File: config.mk
export PLATFORM = ihp-sg13g2
export DESIGN_NAME = mac_ack_sequencer
export DESIGN_NICKNAME = d
export VERILOG_FILES = /design/src/rtl/mac_ack_sequencer.sv
export SDC_FILE = /design/constraint.sdc
export NUM_CORES = 1
export LEC_CHECK = 0
export BUFFER_PORTS_ARGS = -buffer_cell sg13g2_buf_2
export CORE_ASPECT_RATIO = 1.5
export CORE_UTILIZATION = 40
export CTS_CLUSTER_SIZE = 6
export DETAILED_ROUTE_END_ITERATION = 16
export SETUP_SLACK_MARGIN = 0.4
export SLEW_MARGIN = 20
export SYNTH_ARGS = -nofsm -noshare
export SYNTH_HDL_FRONTEND = slang
export SYNTH_SLANG_ARGS = --single-unit
export TNS_END_PERCENT = 5
File: constraint.sdc
create_clock -name clk -period 1.3 [get_ports clk]
set_input_delay 0.065 -clock clk [delete_from_list [all_inputs] [get_ports clk]]
set_output_delay 0.065 -clock clk [all_outputs]
set_load 0.02 [all_outputs]
File: src/rtl/mac_ack_sequencer.sv
// mac_ack_sequencer: counts upstream input acknowledges up to a programmable
// limit, then raises ack_mac toward the MAC/neuron stage. It sequences
// NUM_PASSES neuron passes per layer and reports layer completion and
// protocol errors. All state updates happen on the falling edge of clk.
module mac_ack_sequencer #(
  parameter int CNT_W         = 8,
  parameter int LIMIT_DEFAULT = 2,
  parameter int NUM_PASSES    = 1,
  parameter int PASS_W        = 4,
  parameter bit STICKY        = 1'b1
) (
  input  logic              clk,
  input  logic              rst,
  input  logic              start,
  input  logic [CNT_W-1:0]  limit,
  input  logic              ack,
  input  logic              mac_taken,
  output logic [CNT_W-1:0]  idx,
  output logic              ack_mac,
  output logic [PASS_W-1:0] pass_idx,
  output logic              busy,
  output logic              layer_done,
  output logic              err_ack
);

  // HOLD is only reachable when STICKY=1.
  typedef enum logic [1:0] {IDLE, COUNT, HOLD} state_t;

  localparam logic [CNT_W-1:0]  LIMIT_DEF = CNT_W'(LIMIT_DEFAULT);
  localparam logic [PASS_W-1:0] LAST_PASS = PASS_W'(NUM_PASSES - 1);

  state_t           state;
  logic [CNT_W-1:0] limit_r;
  logic [CNT_W-1:0] last_idx;
  logic             terminal;
  logic             advance;

  // limit_r is never zero, so last_idx never underflows.
  assign last_idx = limit_r - CNT_W'(1);
  assign terminal = (state == COUNT) && ack && (idx == last_idx);
  // A neuron completes either on the terminal ack (pulse mode) or when the
  // consumer takes the held ack_mac (sticky mode). start pre-empts both.
  assign advance  = !start &&
                    ((terminal && !STICKY) || ((state == HOLD) && mac_taken));

  // Main sequencer: reset, start/abort, counting, hold and pass advance.
  // NOTE: every register here uses <= so all updates see pre-edge values.
  always_ff @(negedge clk) begin
    if (rst) begin
      state      <= IDLE;
      limit_r    <= LIMIT_DEF;
      idx        <= '0;
      ack_mac    <= 1'b0;
      pass_idx   <= '0;
      busy       <= 1'b0;
      layer_done <= 1'b0;
      err_ack    <= 1'b0;
    end else if (start) begin
      // Starting from IDLE or aborting a running layer look identical;
      // a coincident ack is ignored.
      state      <= COUNT;
      limit_r    <= (limit == '0) ? LIMIT_DEF : limit;
      idx        <= '0;
      ack_mac    <= 1'b0;
      pass_idx   <= '0;
      busy       <= 1'b1;
      layer_done <= 1'b0;
      err_ack    <= 1'b0;
    end else begin
      // In pulse mode ack_mac lasts exactly one cycle unless re-raised below.
      if (!STICKY) begin
        ack_mac <= 1'b0;
      end

      case (state)
        IDLE: begin
          if (ack) begin
            err_ack <= 1'b1;
          end
        end

        COUNT: begin
          if (ack) begin
            if (terminal) begin
              idx     <= '0;
              ack_mac <= 1'b1;
              if (STICKY) begin
                state <= HOLD;
              end
            end else begin
              idx <= idx + CNT_W'(1);
            end
          end
        end

        HOLD: begin
          // Acks here are never counted, even alongside mac_taken.
          if (ack) begin
            err_ack <= 1'b1;
          end
          if (mac_taken) begin
            ack_mac <= 1'b0;
          end
        end

        default: begin
          state <= IDLE;
        end
      endcase

      // Pass advance overrides the next-state chosen above.
      if (advance) begin
        if (pass_idx == LAST_PASS) begin
          layer_done <= 1'b1;
          busy       <= 1'b0;
          state      <= IDLE;
        end else begin
          pass_idx <= pass_idx + PASS_W'(1);
          state    <= COUNT;
        end
      end
    end
  end

endmodule

==> results.py <==
metrics = {
    "sta": {
        "setup_violations": 7,
        "rsz0062_at_grt": "true",
        "final.setup.worst_slack_ns": -0.0290,
        "drv_slew": 0,
        "fin_skew_ns": 0.0118,
        "slew_headroom_pct": 91.5,
        "worst_pin_slew_ns": 0.212,
        "drv_fanout": 0,
        "hold_viol_final": 0,
    },
    "synth": {
        "syn_area_sq_mm": 0.00266,
        "yosysTopAreaCell": "dfrbpq_1",
        "synth_top_area_share_pct": 48.0,
        "yosysMostFrequentCell": "dfrbpq_1",
        "synth-main-ff-cell": "dfrbpq_1",
        "yosys_register_bits": 26,
        "yosys_warnings": 1,
        "synthTopCellsByCount": "dfrbpq_1, nand2_1, a21oi_1, inv_1, nor2_1",
        "synth.distinct_cells": 29,
        "netlist_top_cells_area": "dfrbpq_1, a21oi_1, nand2_1, xnor2_1, xor2_1",
        "syn_inst": 163,
        "syn-mean-instance-area_sq_um": 16.3,
        "ys_seq_area_share_pct": 48.0,
    },
    "worst_setup_path": {
        "rrSetupSlack_ns": 0.06,
        "crit_family": "buffers and inverters",
        "cp_max_fo": 7,
        "timing.critical_path.cells": "buf_16, nand3b_1, buf_4, buf_2, or3_1, a221oi_1",
        "startpoint_type": "input pin",
        "regToRegStartpoint": "limit_r[3]",
        "cp_slowest_stage_delay_ns": 0.14,
        "cp.depth": 6,
        "r2r_cells": 7,
        "endpoint_kind": "register",
        "reg2reg_to": "state[1]",
        "crit_buf_inv": 3,
        "critPathKind": "input pin to register",
        "critical-path-slowest-cell": "buf_4",
        "worstPathRequired_ns": 0.70,
        "arrival_ns": 0.73,
    },
    "status": {
        "violations": "setup timing",
        "status": "complete, but fails checks",
    },
    "worst_hold_path": {
        "hp-start": "err_ack",
        "min_to": "err_ack",
        "hold_path_class": "register to register",
        "hold_depth": 2,
    },
    "route": {
        "routedWlPerCell_um": 19.9,
        "drc_errors": 0,
        "dr.pass1.iters": 4,
        "vias": 1360,
        "drt_wl_total_um": 5320,
        "detail-route-antenna-nets": 0,
        "via_per_inst": 5.07,
        "first_iter_violations": 69,
    },
    "clock_network": {
        "clkSlewWorstSetupHoldPaths_ns": 0.03,
        "cts-htree-levels": 2,
        "holdBufCountCts": 0,
        "clk_latency_ns": 0.21,
        "cts_buffer_depth": 2,
        "cts_buffers": 5,
        "clockRootBuffer": "buf_4",
        "cts_sinks": 26,
        "cts_tree": "built",
    },
    "floorplanning": {
        "die_h_um": 135,
        "taps": 0,
        "initial_core_util_pct": 40.8,
        "die_w_um": 102,
        "die-area_sq_mm": 0.0137,
        "core_sq_mm": 0.00651,
        "ios": 29,
        "rows": 26,
    },
    "power_and_ir_drop": {
        "leakagePower_nw": 182,
        "power_density_mw_per_mm2": 454,
        "max-vdd-ir-drop_v": 0.00482,
        "finalPower_w": 0.00175,
    },
    "cells_and_area": {
        "syn_to_final_growth_pct": 44.9,
        "antenna_cells": 0,
        "drive_above_1_share_pct": 28.0,
        "nets": 281,
        "postLayoutCoreUtil_pct": 59.1,
    },
    "placed_design": {
        "port-buffer-count": 28,
        "globalplace.congestion": 0.487,
        "dpl.hpwl_um": 3920,
    },
    "grt": {
        "grt_pass1_vias": 1308,
        "antenna_found_initial": 0,
        "track_usage_pct": 5.45,
        "grt_max_degree": 9,
        "grt_pass1_wl_um": 7980,
        "grt-ovfl-total": 0,
    },
    "flow_run": {
        "cap_violations": 0,
    },
}
## flip-flops by register name (all words and copies together) (netlist names)
signal and count:
busy 1, idx 8, layer_done 1, limit_r 8
pass_idx 4, state 2, err_ack 1, ack_mac 1
## placed cells by master (no fill, tap or decap), types with 8 or more instances in the layout
| cell type | count |
|---|---|
| inv_1 | 36 |
| tiehi | 26 |
| nand2_1 | 24 |
| buf_2 | 23 |
| a21oi_1 | 19 |
| dfrbpq_2 | 18 |
| buf_1 | 14 |
| buf_8 | 13 |
| nor2_1 | 9 |
| xnor2_1 | 9 |
| dfrbpq_1 | 8 |
## per-layer routing
layer,up-vias,global-route usage [%],wire length [um]
Metal1,771,-,-
Metal2,585,16.6,3410
Metal3,4,6.79,1900
Metal4,0,0,21
Metal5,-,0,0
## what timing repair did
| item | CTS | global route |
|---|---|---|
| pin swaps | 2 | 13 |
| cloned | 0 | 0 |
| setup buffers | 2 | 1 |
| setup endpoints to repair | 42 | 42 |
| gates resized for setup | 8 | 39 |
## kinds of logic after synthesis
| group | after synthesis | share of synthesized area (%) |
|---|---|---|
| compound gates | 35 | 13.5 |
| xor+xnor | 15 | 8.20 |
| mux | 3 | 2.05 |
| simple gates | 67 | 23.7 |
| other cells | 1 | 0.273 |
| flops | 26 | 48.0 |
| buf+inv | 16 | 4.30 |
## final cells by class
class / count / area, sq um
sequential: 26 / 1310
inverter: 9 / 50.8
multi-input combinational: 120 / 1310
clock buffer: 5 / 72.6
fill: 399 / 2660
timing repair buffer: 54 / 767
clock inverter: 28 / 152
tie: 26 / 189
## per-stage QoR
step           std cells  hold WS (ns)  cell area (sq um)  worst slack (ns)  TNS, ns
4_1_cts              267         0.283               3550           0.00211        0
5_1_grt              268         0.326               3850           -0.0494   -0.351
3_5_place_dp         233         0.276               3240            -0.238    -3.12
2_1_floorplan        188         0.283               2870            -0.124    -1.25
3_3_place_gp         233         0.276               3240            -0.218    -2.88
6_report             268         0.303               3850           -0.0290   -0.107
## worst max path at each step
stage	from	to	slack, ns
after floorplan	ack	idx[4]	-0.12
after detailed placement	ack	ack_mac	-0.24
after global placement	ack	ack_mac	-0.22
after global routing	limit_r[3]	state[1]	-0.05
after CTS	idx[7]	idx[7]	0.002
final	ack	idx[3]	-0.03
## worst register-to-register path, stage by stage (launching register included)
cell	delay [ns]
dfrbpq_1	0.21
nor4_2	0.16
buf_2	0.13
nor2b_1	0.12
xnor2_1	0.11
nor4_2	0.15
buf_2	0.15
a21o_1	0.11
## where the power goes
group	switching [W]	internal, W	total (W)
Sequential	0.0000135	0.00111	0.00112
Combinational	0.0000672	0.0000664	0.000134
Clock	0.000284	0.000209	0.000494
No activity file was read; power rests on OpenSTA's default activity.
